**src/rtl/quad_gen_mmio_pkg.sv**
```systemverilog
// quad_gen_mmio_pkg
//   Shared definitions for the quadrature generator: register offsets,
//   CTRL/STATUS bit positions, FSM state encoding and the forward phase
//   order (the same order encoder_mmio decodes as forward motion).
package quad_gen_mmio_pkg;

  localparam logic [4:0] REG_CTRL     = 5'h00;
  localparam logic [4:0] REG_STATUS   = 5'h04;
  localparam logic [4:0] REG_STEPS    = 5'h08;
  localparam logic [4:0] REG_PERIOD   = 5'h0C;
  localparam logic [4:0] REG_POSITION = 5'h10;
  localparam logic [4:0] REG_REMAIN   = 5'h14;

  localparam int CTRL_ENABLE  = 0;
  localparam int CTRL_DIR     = 1;
  localparam int CTRL_START   = 2;
  localparam int CTRL_ABORT   = 3;
  localparam int CTRL_CLR_POS = 4;
  localparam int CTRL_IRQ_EN  = 5;

  localparam int STAT_BUSY = 0;
  localparam int STAT_DONE = 1;

  typedef enum logic {
    ST_IDLE = 1'b0,
    ST_RUN  = 1'b1
  } state_t;

  // Forward order {a,b}: 00 -> 01 -> 11 -> 10 -> 00
  localparam logic [1:0] PH_0 = 2'b00;
  localparam logic [1:0] PH_1 = 2'b01;
  localparam logic [1:0] PH_2 = 2'b11;
  localparam logic [1:0] PH_3 = 2'b10;

  function automatic logic [1:0] next_phase(input logic [1:0] ph, input logic fwd);
    logic [1:0] nxt;
    nxt = PH_0;
    case (ph)
      PH_0:    nxt = fwd ? PH_1 : PH_3;
      PH_1:    nxt = fwd ? PH_2 : PH_0;
      PH_2:    nxt = fwd ? PH_3 : PH_1;
      default: nxt = fwd ? PH_0 : PH_2;
    endcase
    return nxt;
  endfunction

endpackage

```
**src/rtl/quad_gen_mmio_if.sv**
```systemverilog
// quad_gen_mmio_if
//   Simple peripheral bus shared by the MMIO blocks.
//   bus_addr  : register byte address
//   bus_we    : write strobe, sampled on posedge clk
//   bus_re    : read strobe, sampled on posedge clk
//   bus_wdata : write data
//   bus_rdata : registered read data (1-cycle latency)
interface quad_gen_mmio_if;
  logic [31:0] bus_addr;
  logic        bus_we;
  logic        bus_re;
  logic [31:0] bus_wdata;
  logic [31:0] bus_rdata;

  modport master (
    output bus_addr, bus_we, bus_re, bus_wdata,
    input  bus_rdata
  );

  modport slave (
    input  bus_addr, bus_we, bus_re, bus_wdata,
    output bus_rdata
  );
endinterface

```
**src/rtl/quad_phase_seq.sv**
```systemverilog
// quad_phase_seq
//   Two-bit quadrature phase register. Each cycle with step=1 moves the
//   phase one edge forward (dir=1) or backward (dir=0). Outputs come
//   straight from the flops so they never glitch.
//   clk, reset : clock, asynchronous active-high reset (phase -> 00)
//   step       : advance one edge this cycle
//   dir        : 1 = forward, 0 = reverse
//   enc_a/enc_b: quadrature outputs
module quad_phase_seq
  import quad_gen_mmio_pkg::*;
(
  input  logic clk,
  input  logic reset,
  input  logic step,
  input  logic dir,
  output logic enc_a,
  output logic enc_b
);

  logic [1:0] phase;

  always_ff @(posedge clk or posedge reset) begin
    if (reset) begin
      phase <= PH_0;
    end else if (step) begin
      phase <= next_phase(phase, dir);
    end
  end

  assign enc_a = phase[1];
  assign enc_b = phase[0];

endmodule

```
**src/rtl/quad_gen_mmio.sv**
```systemverilog
// quad_gen_mmio
//   Memory-mapped quadrature generator. Emits a programmed number of
//   enc_a/enc_b edges, one every max(PERIOD,1) clocks, in the programmed
//   direction, and tracks the signed net position.
//   clk   : system clock
//   reset : asynchronous, active-high; clears every register and output
//   bus   : register bus (slave side), 1-cycle registered reads
//   enc_a, enc_b : quadrature outputs
//   irq   : DONE & IRQ_EN (level)
module quad_gen_mmio
  import quad_gen_mmio_pkg::*;
#(
  parameter int          PERIOD_W  = 16,
  parameter logic [31:0] ADDR_BASE = 32'h0
) (
  input  logic             clk,
  input  logic             reset,
  quad_gen_mmio_if.slave   bus,
  output logic             enc_a,
  output logic             enc_b,
  output logic             irq
);

  state_t                state;
  logic                  ctrl_enable;
  logic                  ctrl_dir;
  logic                  ctrl_irq_en;
  logic                  done;
  logic [31:0]           steps;
  logic [PERIOD_W-1:0]   period;
  logic signed [31:0]    position;
  logic [31:0]           remain;
  logic [PERIOD_W-1:0]   div;
  logic [31:0]           rd_mux;

  logic                  hit;
  logic [4:0]            reg_off;
  logic                  wr_ctrl, wr_steps, wr_period;
  logic                  busy;
  logic                  start_acc, run_go, zero_done;
  logic                  stop, div_hit, edge_step, clr_pos;
  logic [PERIOD_W-1:0]   eff_period;

  // Base match ignores the low 5 bits, which select the register.
  assign hit     = (bus.bus_addr[31:5] == ADDR_BASE[31:5]);
  assign reg_off = bus.bus_addr[4:0];

  assign wr_ctrl   = bus.bus_we & hit & (reg_off == REG_CTRL);
  assign wr_steps  = bus.bus_we & hit & (reg_off == REG_STEPS);
  assign wr_period = bus.bus_we & hit & (reg_off == REG_PERIOD);

  assign busy = (state == ST_RUN);

  // START qualifies on the ENABLE bit written in the same CTRL write.
  assign start_acc = wr_ctrl & bus.bus_wdata[CTRL_START] & bus.bus_wdata[CTRL_ENABLE] & ~busy;
  assign run_go    = start_acc & (steps != 32'd0);
  assign zero_done = start_acc & (steps == 32'd0);

  // Abort / disable takes precedence over an edge due in the same cycle.
  assign stop      = busy & wr_ctrl & (bus.bus_wdata[CTRL_ABORT] | ~bus.bus_wdata[CTRL_ENABLE]);
  assign div_hit   = busy & (div == PERIOD_W'(1));
  assign edge_step = div_hit & ~stop;
  assign clr_pos   = wr_ctrl & bus.bus_wdata[CTRL_CLR_POS];

  // PERIOD=0 runs at the same rate as PERIOD=1.
  assign eff_period = (period == '0) ? PERIOD_W'(1) : period;

  always_ff @(posedge clk or posedge reset) begin
    if (reset) begin
      state       <= ST_IDLE;
      ctrl_enable <= 1'b0;
      ctrl_dir    <= 1'b0;
      ctrl_irq_en <= 1'b0;
      done        <= 1'b0;
      steps       <= '0;
      period      <= '0;
      position    <= '0;
      remain      <= '0;
      div         <= '0;
    end else begin
      if (wr_ctrl) begin
        ctrl_enable <= bus.bus_wdata[CTRL_ENABLE];
        ctrl_irq_en <= bus.bus_wdata[CTRL_IRQ_EN];
        if (!busy) ctrl_dir <= bus.bus_wdata[CTRL_DIR];
      end
      if (wr_steps && !busy)  steps  <= bus.bus_wdata;
      if (wr_period && !busy) period <= bus.bus_wdata[PERIOD_W-1:0];

      case (state)
        ST_IDLE: begin
          if (run_go) begin
            state  <= ST_RUN;
            remain <= steps;
            div    <= eff_period;
            done   <= 1'b0;
          end else if (zero_done) begin
            done <= 1'b1;
          end
        end
        ST_RUN: begin
          if (stop) begin
            state <= ST_IDLE;
          end else if (div_hit) begin
            div    <= eff_period;
            remain <= remain - 32'd1;
            if (remain == 32'd1) begin
              done  <= 1'b1;
              state <= ST_IDLE;
            end
          end else begin
            div <= div - PERIOD_W'(1);
          end
        end
        default: state <= ST_IDLE;
      endcase

      // A clear coinciding with an edge wins.
      if (clr_pos) begin
        position <= '0;
      end else if (edge_step) begin
        position <= ctrl_dir ? position + 32'sd1 : position - 32'sd1;
      end
    end
  end

  always_comb begin
    rd_mux = 32'd0;
    if (hit) begin
      case (reg_off)
        REG_CTRL:     rd_mux = {26'd0, ctrl_irq_en, 3'd0, ctrl_dir, ctrl_enable};
        REG_STATUS:   rd_mux = {30'd0, done, busy};
        REG_STEPS:    rd_mux = steps;
        REG_PERIOD:   rd_mux = 32'(period);
        REG_POSITION: rd_mux = position;
        REG_REMAIN:   rd_mux = remain;
        default:      rd_mux = 32'd0;
      endcase
    end
  end

  always_ff @(posedge clk or posedge reset) begin
    if (reset) begin
      bus.bus_rdata <= '0;
    end else if (bus.bus_re) begin
      bus.bus_rdata <= rd_mux;
    end
  end

  assign irq = done & ctrl_irq_en;

  quad_phase_seq u_phase (
    .clk   (clk),
    .reset (reset),
    .step  (edge_step),
    .dir   (ctrl_dir),
    .enc_a (enc_a),
    .enc_b (enc_b)
  );

endmodule

```
**src/flat_wrapper.sv**
```systemverilog
// flat-port wrapper written by rule: the top's interface ports become plain ports
module quad_gen_mmio_flat import quad_gen_mmio_pkg::*;
#(
  parameter int          PERIOD_W  = 16,
  parameter logic [31:0] ADDR_BASE = 32'h0
)
  (clk, reset, enc_a, enc_b, irq, bus_bus_addr, bus_bus_we, bus_bus_re, bus_bus_wdata, bus_bus_rdata);
  quad_gen_mmio_if bus_i ();
  input  logic clk;
  input  logic reset;
  output logic enc_a;
  output logic enc_b;
  output logic irq;
  input wire logic [$bits(bus_i.bus_addr)-1:0] bus_bus_addr;
  input wire logic [$bits(bus_i.bus_we)-1:0] bus_bus_we;
  input wire logic [$bits(bus_i.bus_re)-1:0] bus_bus_re;
  input wire logic [$bits(bus_i.bus_wdata)-1:0] bus_bus_wdata;
  output wire logic [$bits(bus_i.bus_rdata)-1:0] bus_bus_rdata;
  assign bus_i.bus_addr = bus_bus_addr;
  assign bus_i.bus_we = bus_bus_we;
  assign bus_i.bus_re = bus_bus_re;
  assign bus_i.bus_wdata = bus_bus_wdata;
  assign bus_bus_rdata = bus_i.bus_rdata;
  quad_gen_mmio #(.PERIOD_W(PERIOD_W), .ADDR_BASE(ADDR_BASE)) u_core (.clk(clk), .reset(reset), .bus(bus_i), .enc_a(enc_a), .enc_b(enc_b), .irq(irq));
endmodule
```
**config.mk**
```make
export PLATFORM = ihp-sg13g2
export DESIGN_NAME = quad_gen_mmio_flat
export DESIGN_NICKNAME = d
export VERILOG_FILES = /design/src/rtl/quad_gen_mmio_pkg.sv /design/src/rtl/quad_gen_mmio_if.sv /design/src/rtl/quad_phase_seq.sv /design/src/rtl/quad_gen_mmio.sv /design/src/flat_wrapper.sv
export SDC_FILE = /design/constraint.sdc
export NUM_CORES = 1
export LEC_CHECK = 0
export BUFFER_PORTS_ARGS = -buffer_cell sg13g2_buf_2
export CAP_MARGIN = 20
export CORE_MARGIN = 18
export CORE_UTILIZATION = 30
export CTS_CLUSTER_SIZE = 4
export DETAILED_ROUTE_END_ITERATION = 10
export PLACE_DENSITY = 0.43
export SETUP_SLACK_MARGIN = 0.5
export SYNTH_ARGS = -nofsm -noshare
export SYNTH_HDL_FRONTEND = slang
export SYNTH_SLANG_ARGS = --single-unit
```
**constraint.sdc**
```tcl
create_clock -name clk -period 3.75 [get_ports clk]
set_clock_uncertainty 0.05 [all_clocks]
set_input_delay 0.1875 -clock clk [delete_from_list [all_inputs] [get_ports clk]]
set_output_delay 0.1875 -clock clk [all_outputs]
set_load 0.005 [all_outputs]
```
==> out/results.ini, run 1 <==
[status]
status=complete, but fails checks
violations=max-fanout violations

[layout]
fin_area_sq_mm=0.0210
nFillCells=3959
num_antenna_cells=0
stdcell_count=1355
drive_above_1_share=0.125
area_growth_syn_to_layout_pct=14.9
fin_nets=1418

[sta]
fmax_ghz=0.424
fin_ws_ns=1.39
drv_slew=0
setup_viol=0
tightest_slew_ns=0.971
finalSetupTns_ns=0
slew_headroom=0.613
final-hold-violation-count=0
rsz0062_at_grt=false
fin_crit_ns=2.36
fin_crit_sh=0.629
drv_fanout=1

[clock_network]
cts_buffers=49
ctsHoldBuffers=32
clock-root-buffer=buf_8
cts_tree=done
cts.reportedPaths.clkPinSlew_ns=0.03
cts.repair.resized=0
post-cts-setup-buffer-count=0
clk_latency_ns=0.39
cts_max_level=5
cts.sinks=167
clk_path_buf_depth=3

[worst_setup_path]
crit_required_ns=3.96
crit_fanout=8
start_kind=input port
r2r_start=u_core.div[3]
crit_type=in2reg
cp-end-kind=flip-flop
arrival_ns=2.57
r2r_slack_ns=1.65
reg2regPathDepth=11
regToRegEndpoint=u_core.remain[22]

[placed_design]
dp_hpwl_mm=38.6
numPortBuffers=102
place.gp.congestion=0.479
dp.cells=1267
dp_worst_setup_slack_ns=0.980
placed_cell_area_sq_mm=0.0190

[drt]
vias_per_cell=6.86
via_count=9298
drt-metal2-wl_mm=24.4
drt_iter0_drc=465
wl_metal3_mm=23.1
wl_metal4_mm=1.12
drt_first_pass_iters=8
post_drt_wl_per_cell_um=36.0
drc=0
ant_nets=0
drt_wl_total_mm=48.7

[job]
maxCapViolCount=0

[synthesis]
syn_inst=1164
yosysTopAreaCellShare=0.447
yosysWarnings=1
synth_comb_area_leader=simple AND/OR/NAND/NOR gates
ys_ff_latch=167
postSynthAreaPerCell_sq_um=15.7
ys.flop_type=dfrbpq_1
yosys.area.top_type=dfrbpq_1
synthesis.nets=1232
syn_area_sq_mm=0.0183
synth_cell_types=33
yosysMostFrequentCell=dfrbpq_1
synth-simple-area-share=0.244
yosysSeqAreaShare=0.447
synth_compound_area_frac=0.163
synthTopCellsByCount=dfrbpq_1 (167), o21ai_1 (135), nor2_1 (93)
synthMuxAreaShare=0.0594
yosys-top-cells-area=dfrbpq_1 (45%), o21ai_1 (6.7%), mux2_1 (5.9%), a21oi_1 (4.0%), nor2_1 (3.7%)
yosys.area_share.xor_xnor=0.0174

[floorplan]
die_area_sq_mm=0.0801
die_y_um=283
core_area_sq_mm=0.0606
die_w_um=283
io_pins=103
rows=65
start_util=0.302
tap_cells=0

[min_path]
min_to=u_core.bus.bus_rdata[11]
hold_depth=3
min_from=bus_bus_re
min_path_type=in2reg

[global_route]
gr-total-overflow=0
grt_use_total=0.0793
grt_pass1_vias=9570
grt_antenna_before_repair=0
grt_pass1_wl_mm=72.0
grt_max_degree=17

[pwr]
ir_worst_vdd_v=0.00968
p_per_area_mw_per_mm2=207
leakage_uw=2.57

[cells by family after synthesis]
group | after synthesis
AND/OR/NAND/NOR | 472
AO/OA/AOI/OAI | 297
flip-flops | 167
buffers and inverters | 146
multiplexers | 60
XOR/XNOR | 22
[routing by layer]
| metal | vias to the layer above | share of wire | global-route usage |
|---|---|---|---|
| Metal1 | 4672 | - | - |
| Metal2 | 4436 | 0.50 | 0.186 |
| Metal3 | 182 | 0.48 | 0.136 |
| Metal4 | 8 | 0.023 | 0 |
| Metal5 | - | 0.00078 | 0 |
[layout make-up]
cell class	count	area, sq um	share of cell area
Timing Repair Buffer	250	2290	0.109
Inverter	31	171	0.00810
Clock inverter	7	38.1	0.00181
Sequential cell	167	8180	0.389
Clock buffer	49	1500	0.0715
Multi-Input combinational cell	851	8870	0.421
[worst max-delay path, stage by stage]
cell and delay (ns):
buf_2 0.06, nor4_1 0.16, nand4_1 0.55, or3_1 0.28
nor3_1 0.74, buf_1 0.37, mux2_1 0.21
[through the flow]
stage,util,power [uW],hold WS (ns)
after floorplan,-,2390,0.220
after global placement,0.313,2440,0.232
after detailed placement,0.313,2440,0.232
after CTS,0.347,4370,0.0460
after global routing,0.347,4470,0.0349
final,0.347,4350,0.0605
[power breakdown]
| part | internal (uW) | total, uW | switching, uW |
|---|---|---|---|
| Clock | 1270 | 1910 | 633 |
| Sequential | 2330 | 2330 | 0.0000139 |
| Combinational | 52.3 | 112 | 59.3 |
[worst max path at each step]
stage | startpoint | end | cells after the start
final | bus_bus_addr[10] | u_core.steps[4] | 7
after global routing | bus_bus_addr[10] | u_core.steps[20] | 7
after CTS | bus_bus_addr[10] | u_core.steps[25] | 7
after detailed placement | bus_bus_addr[10] | u_core.steps[25] | 7
after global placement | bus_bus_addr[10] | u_core.steps[24] | 7
after floorplan | reset | u_core.bus.bus_rdata[0] | 1
[cell usage in the layout (no fill, tap or decap), drive strengths merged]
| master | n |
|---|---|
| nor3 | 39 |
| xor2 | 5 |
| or4 | 10 |
| nand3 | 33 |
| or2 | 14 |
| nand3b | 10 |
| and4 | 4 |
| dlygate4sd3 | 32 |
| a22oi | 36 |
| nor4 | 43 |
| dfrbpq | 167 |
| a221oi | 32 |
| nand2 | 57 |
| nor2 | 98 |
| mux2 | 60 |
| and2 | 54 |
| buf | 267 |
| a21oi | 80 |
| nand2b | 45 |
| a21o | 14 |
| or3 | 15 |
| o21ai | 135 |
| and3 | 9 |
| xnor2 | 17 |
| inv | 38 |
| nor2b | 9 |
| nand4 | 32 |
[sequential cells by signal, summed over array words and instances (netlist names)]
signal / cells
u_core.position: 32
u_core.done: 1
u_core.period: 16
u_core.ctrl_dir: 1
u_core.busy: 1
u_core.ctrl_enable: 1
u_core.ctrl_irq_en: 1
u_core.steps: 32
u_core.remain: 32
u_core.div: 16
u_core.bus.bus_rdata: 32
u_core.u_phase.phase: 2
Note: power is estimated with default switching activity, not from simulation.
==> inputs of run 2 (changes only) <==
==> constraint.sdc (replaced) <==
create_clock -name clk -period 2.3 [get_ports clk]
set_clock_uncertainty 0.05 [all_clocks]
set_input_delay 0.115 -clock clk [delete_from_list [all_inputs] [get_ports clk]]
set_output_delay 0.115 -clock clk [all_outputs]
set_load 0.005 [all_outputs]
==> run 2 against run 1 <==
  * The run still ends with max-fanout violations unresolved
  * Combinational power up 65%
  * Count of clock-buffer cells in the layout stayed put
  * Largest power group unchanged
  * Total power grew 63%
  * Non-clock buffer count is 63 higher
  * Core utilization grew 1.3 points
  * Die area unchanged
  * First-iteration DRC count did not move
  * Sequential power increased by 63%
==> out/results.ini, run 2 (synthesis gave the netlist of run 1 again) <==
[layout]
fin_nets=1481  ; was 1418
area_growth_syn_to_layout_pct=19.0  ; was 14.9%
final_common_cell=dfrbpq_1  ; unchanged
nFillCells=3958  ; was 3959
drive_above_1_share=0.160  ; was 0.125
stdcell_count=1418  ; was 1355
ff_latch_area_sq_mm=0.00820  ; was 0.00818 sq mm
num_antenna_cells=0  ; unchanged
fin_area_sq_mm=0.0218  ; was 0.0210 sq mm
final_cell_mix=dfrbpq_1 (158), buf_1 (149), o21ai_1 (135), buf_2 (120), nor2_1 (89)  ; was dfrbpq_1 (167), o21ai_1 (135), buf_1 (116), buf_2 (102), nor2_1 (93)
multiInputGateArea_sq_mm=0.00900  ; was 0.00887 sq mm

[sta]
finalSetupTns_ns=0  ; unchanged
setup_viol=0  ; unchanged
fmax_ghz=0.577
tightest_slew_ns=0.451  ; was 0.971 ns
hold_slack_ns=0.0888  ; was 0.0605 ns
final-hold-violation-count=0  ; unchanged
drv_slew=0  ; unchanged
drv_fanout=1  ; unchanged
fin_ws_ns=0.567  ; was 1.39 ns
rsz0062_at_grt=true  ; was false
slew_headroom=0.820  ; was 0.613
fin_crit_sh=0.753
fin_crit_ns=1.73

[pwr]
leakage_uw=2.53  ; was 2.57 uW
clkPwrFrac=0.439  ; about the same
switching_share=0.160  ; was 0.159
switching_power_uw=1140  ; was 692 uW
ir_worst_vdd_v=0.00398  ; was 0.00968 V
pwr-share-comb=0.026  ; about the same
intPower_uw=5960  ; was 3650 uW
p_seq_frac=0.535  ; about the same
p_per_area_mw_per_mm2=325  ; was 207 mW/mm^2

[drt]
vias_per_cell=6.75  ; was 6.86
drt_wl_total_mm=50.1  ; was 48.7 mm
ant_nets=0  ; unchanged
via_count=9577  ; was 9298
drt_first_pass_iters=4  ; was 8
drc=0  ; unchanged
drt_iter0_drc=465  ; unchanged
post_drt_wl_per_cell_um=35.3  ; was 36.0 um

[placed_design]
place.gp.congestion=0.477  ; was 0.479
dp.cells=1306  ; was 1267
numPortBuffers=102  ; unchanged
dp_worst_setup_slack_ns=0.167  ; was 0.980 ns
placed_cell_area_sq_mm=0.0193  ; was 0.0190 sq mm
dp_hpwl_mm=39.4  ; was 38.6 mm

[clock_network]
cts.reportedPaths.clkPinSlew_ns=0.03  ; about the same
cts_tree=done  ; unchanged
cts_buffers=49  ; unchanged
cts.sinks=167  ; unchanged
cts_max_level=5  ; unchanged
clock-root-buffer=buf_8  ; unchanged
clk_path_buf_depth=3  ; unchanged
clk_latency_ns=0.38  ; was 0.39 ns

[global_route]
grt_use_total=0.0816  ; was 0.0793
grt_max_degree=17  ; unchanged
grt_pass1_wl_mm=74.2  ; was 72.0 mm
gr-total-overflow=0  ; unchanged
grt_antenna_before_repair=0  ; unchanged
grt_pass1_vias=9905  ; was 9570

[floorplan]
io_pins=103  ; unchanged
die_w_um=283  ; unchanged
die_area_sq_mm=0.0801  ; unchanged
core_area_sq_mm=0.0606  ; unchanged
start_util=0.302  ; unchanged
rows=65  ; unchanged
die_y_um=283  ; unchanged
tap_cells=0  ; unchanged

[worst_setup_path]
arrival_ns=1.93  ; was 2.57 ns
crit_fanout=6  ; was 8
start_kind=flip-flop  ; was input port
crit_required_ns=2.50  ; was 3.96 ns
cp-end-kind=flip-flop  ; unchanged
crit_type=reg2reg  ; was in2reg

[status]
status=complete, but fails checks  ; unchanged
violations=max-fanout violations  ; unchanged

[job]
maxCapViolCount=0  ; unchanged

[min_path]
min_path_type=in2reg  ; unchanged

## run 2: cell type report
type                    instances  share of cell area
inverters                      31             0.00799
repair buffers                313               0.133
clock inverters                 7             0.00175
flip-flops and latches        167               0.376
clock buffers                  49              0.0690
multi-input cells             851               0.413
## run 2: repair_timing
action | CTS | global route
endpoints found under the hold margin | 57 | 0
setup endpoints to repair | 59 | 57
gates cloned | 0 | 0
pin swaps | 3 | 16
hold buffers | 34 | 0
resized for setup | 9 | 31
setup buffers | 2 | 20
## run 2: path summary, 6_finish.rpt
| check | start | endpoint | slack, ns | cells after the start |
|---|---|---|---|---|
| min in group asynchronous | reset | u_core.remain[30] | 0.33 | 3 |
| max in group asynchronous | reset | u_core.remain[20] | 1.15 | 6 |
| worst max-delay path | u_core.position[6] | u_core.position[21] | 0.57 | 9 |
| worst min-delay path | bus_bus_addr[22] | u_core.bus.bus_rdata[7] | 0.09 | 5 |
| worst max register to register | u_core.position[6] | u_core.position[21] | 0.57 | 9 |
| worst min register to register | u_core.bus.bus_rdata[15] | u_core.bus.bus_rdata[15] | 0.24 | 2 |
## run 2: metal layers
layer	vias to the layer above	part of all wire	routed length [um]	track usage
Metal1	4795	-	-	-
Metal2	4586	0.50	25000	0.192
Metal3	194	0.47	23600	0.138
Metal4	2	0.031	1550	0.00140
Metal5	-	0.00014	7	0
## run 2: critical path, cell delays in order (launching register included)
cell and delay [ns]:
dfrbpq_1 0.24, buf_1 0.15, nand4_1 0.16, or4_1 0.22
a21o_2 0.20, nor4_2 0.20, buf_2 0.14, nor4_1 0.04
a221oi_1 0.10, nand3b_1 0.10
## run 2: power groups by stage
stage	Sequential, uW	Combinational [uW]	Clock (uW)
after floorplan	3830	65.4	0
after global placement	3830	153	0
after detailed placement	3830	153	0
after CTS	3790	189	3150
after global routing	3790	203	3280
final	3800	185	3120
## run 2: metrics by stage
stage	total power, uW	util
after CTS	7130	0.355
final	7100	0.360
after floorplan	3890	-
after global placement	3980	0.319
after detailed placement	3980	0.319
after global routing	7280	0.360
==> inputs of run 3 (changes only) <==
==> constraint.sdc (replaced) <==
create_clock -name clk -period 1.8 [get_ports clk]
set_clock_uncertainty 0.05 [all_clocks]
set_input_delay 0.09 -clock clk [delete_from_list [all_inputs] [get_ports clk]]
set_output_delay 0.09 -clock clk [all_outputs]
set_load 0.005 [all_outputs]
==> run 3 against run 2 <==
  * The run still ends with max-fanout violations unresolved
  * First-iteration DRC count grew 15%
  * Largest cell class unchanged
  * Non-clock buffer count grew 127
  * Final area grew 10%
  * Register-to-register slack lost 0.45 ns
  * Critical path type unchanged
==> out/results.ini, run 3 (synthesis gave the netlist of run 1 again) <==
[pwr]
clkPwrFrac=0.438  ; was 0.439
switching_power_uw=1450  ; was 1140 uW
ir_worst_vdd_v=0.00855  ; was 0.00398 V
leakage_uw=2.44  ; was 2.53 uW
pwr-share-comb=0.027  ; was 0.026
intPower_uw=7620  ; was 5960 uW
p_seq_frac=0.535  ; about the same
power_uw=9070  ; was 7100 uW
p_per_area_mw_per_mm2=378  ; was 325 mW/mm^2
switching_share=0.160  ; about the same

[status]
status=complete, but fails checks  ; unchanged
violations=max-fanout violations  ; unchanged

[placed_design]
place.gp.congestion=0.575  ; was 0.477
dp_hpwl_mm=39.2  ; was 39.4 mm
dp.cells=1364  ; was 1306
numPortBuffers=102  ; unchanged

[clock_network]
cts_buffers=49  ; unchanged
clk_path_buf_depth=3  ; unchanged
clock-root-buffer=buf_8  ; unchanged
cts.sinks=167  ; unchanged
clk_latency_ns=0.39  ; was 0.38 ns
cts_tree=done  ; unchanged
cts.reportedPaths.clkPinSlew_ns=0.03  ; about the same
cts_max_level=5  ; unchanged

[sta]
fin_crit_sh=0.935  ; was 0.753
finalSetupTns_ns=0  ; unchanged
fin_crit_ns=1.68  ; was 1.73 ns
drv_fanout=1  ; unchanged
final-hold-violation-count=0  ; unchanged
fmax_ghz=0.594  ; was 0.577 GHz
drv_slew=0  ; unchanged
slew_headroom=0.833  ; was 0.820
setup_viol=0  ; unchanged
tightest_slew_ns=0.420  ; was 0.451 ns
rsz0062_at_grt=true  ; unchanged

[drt]
drt_iter0_drc=536  ; was 465
via_count=9974  ; was 9577
drt_first_pass_iters=5  ; was 4
post_drt_wl_per_cell_um=33.4  ; was 35.3 um
ant_nets=0  ; unchanged
drt_wl_total_mm=51.5  ; was 50.1 mm
drc=0  ; unchanged
vias_per_cell=6.46  ; was 6.75

[floorplan]
rows=65  ; unchanged
tap_cells=0  ; unchanged
die_area_sq_mm=0.0801  ; unchanged
die_w_um=283  ; unchanged
io_pins=103  ; unchanged
die_y_um=283  ; unchanged
core_area_sq_mm=0.0606  ; unchanged
start_util=0.302  ; unchanged

[worst_setup_path]
r2r_slack_ns=0.12  ; was 0.57 ns
arrival_ns=1.88  ; was 1.93 ns
max_stage_delay_ns=0.24  ; about the same
crit_fanout=3  ; was 6
crit_path_top_delay_cell=or4_1  ; was dfrbpq_1
cp-end-kind=flip-flop  ; unchanged
crit_type=reg2reg  ; unchanged
start_kind=flip-flop  ; unchanged
crit_required_ns=2.00  ; was 2.50 ns
path_cells=buf_8 -> nand4_1 -> or4_1 -> buf_1 -> a21o_2 -> nor4_2 -> buf_2 -> nor4_1 -> a221oi_1 -> nand3b_1  ; was buf_1 -> nand4_1 -> or4_1 -> a21o_2 -> nor4_2 -> buf_2 -> nor4_1 -> a221oi_1 -> nand3b_1

[layout]
num_antenna_cells=0  ; unchanged
drive_above_1_share=0.230  ; was 0.160
final_common_cell=buf_1  ; was dfrbpq_1
area_growth_syn_to_layout_pct=31.2  ; was 19.0%
nFillCells=3829  ; was 3958
final_cell_mix=buf_1 (219), dfrbpq_1 (149), o21ai_1 (135), buf_2 (134), nor2_1 (81)  ; was dfrbpq_1 (158), buf_1 (149), o21ai_1 (135), buf_2 (120), nor2_1 (89)
multiInputGateArea_sq_mm=0.00936  ; was 0.00900 sq mm
stdcell_count=1545  ; was 1418
ff_latch_area_sq_mm=0.00821  ; was 0.00820 sq mm
fin_nets=1608  ; was 1481

[global_route]
grt_pass1_vias=10400  ; was 9905
grt_max_degree=17  ; unchanged
grt_use_total=0.0833  ; was 0.0816
grt_pass1_wl_mm=76.1  ; was 74.2 mm
grt_antenna_before_repair=0  ; unchanged
gr-total-overflow=0  ; unchanged

[min_path]
min_path_type=in2reg  ; unchanged

[job]
maxCapViolCount=0  ; unchanged

-- run 3: changes by cell type in the layout (fill, tap and decap cells not counted), moves of 7 or more --
cell      before  now
a21oi_1       78   43
a21oi_2        2   37
buf_1        149  219
buf_16        16   26
buf_2        120  134
buf_8         36   66
dfrbpq_1     158  149
dfrbpq_2       9   18
nand2_1       57   50
nand2_2        0    7
nor2_1        89   81
nor2_2         9   17
nor4_1        29   22
nor4_2        14   21
-- run 3: per-stage QoR --
step | hold slack [ns] | utilization | instance area [sq um] | setup slack (ns)
global placement | 0.231 | 0.332 | 20100 | 0.0104
floorplan | 0.136 | - | 18700 | 0.245
global route | 0.115 | 0.396 | 24000 | -0.0236
detailed placement | 0.231 | 0.332 | 20100 | -0.0177
CTS | 0.0594 | 0.387 | 23500 | 0.131
finish | 0.0920 | 0.396 | 24000 | 0.118
-- run 3: power by group through the flow --
stage / sequential [uW] / combinational (uW) / clock, uW
2_1_floorplan: 4890 / 84.0 / 0
3_5_place_dp: 4890 / 204 / 0
4_1_cts: 4850 / 251 / 4030
6_report: 4850 / 248 / 3980
3_3_place_gp: 4890 / 202 / 0
5_1_grt: 4850 / 270 / 4210
-- run 3: final cells by class --
class,count,area share
clock buffers,49,0.0626
clock inverters,7,0.00159
inverters,31,0.00733
multi-input cells,851,0.389
flip-flops and latches,167,0.342
repair buffers,440,0.197
-- run 3: what timing repair did --
action / CTS / global route
pin swaps: 61 / 44
resized for setup: 117 / 41
hold buffers: 34 / 0
endpoints found under the hold margin: 55 / 0
endpoints found under the setup margin: 129 / 113
setup buffers: 61 / 30
-- run 3: path summary, 6_finish.rpt --
kind / start / to / cells past startpoint
worst max-delay path: u_core.position[2] / u_core.position[21] / 10
worst min-delay path: bus_bus_wdata[0] / u_core.done / 6
worst max register to register: u_core.position[2] / u_core.position[21] / 10
worst min register to register: u_core.bus.bus_rdata[23] / u_core.bus.bus_rdata[23] / 2
max in group asynchronous: reset / u_core.period[9] / 6
min in group asynchronous: reset / u_core.bus.bus_rdata[29] / 3
-- run 3: layer usage --
metal,routed length (um),global-route usage,vias up,share of wire
Metal4,1140,0.000484,9,0.022
Metal1,-,-,5062,-
Metal2,24400,0.183,4709,0.47
Metal3,25900,0.152,194,0.50
Metal5,132,0.000428,-,0.0026
-- run 3: worst max-delay path, delay by kind of cell, from the launching register on --
| family | cells | cell delay [ns] |
|---|---|---|
| AOI/OAI and AO/OA | 2 | 0.26 |
| DFF | 1 | 0.21 |
| buffers and inverters | 3 | 0.30 |
| and+or+nand+nor | 5 | 0.74 |
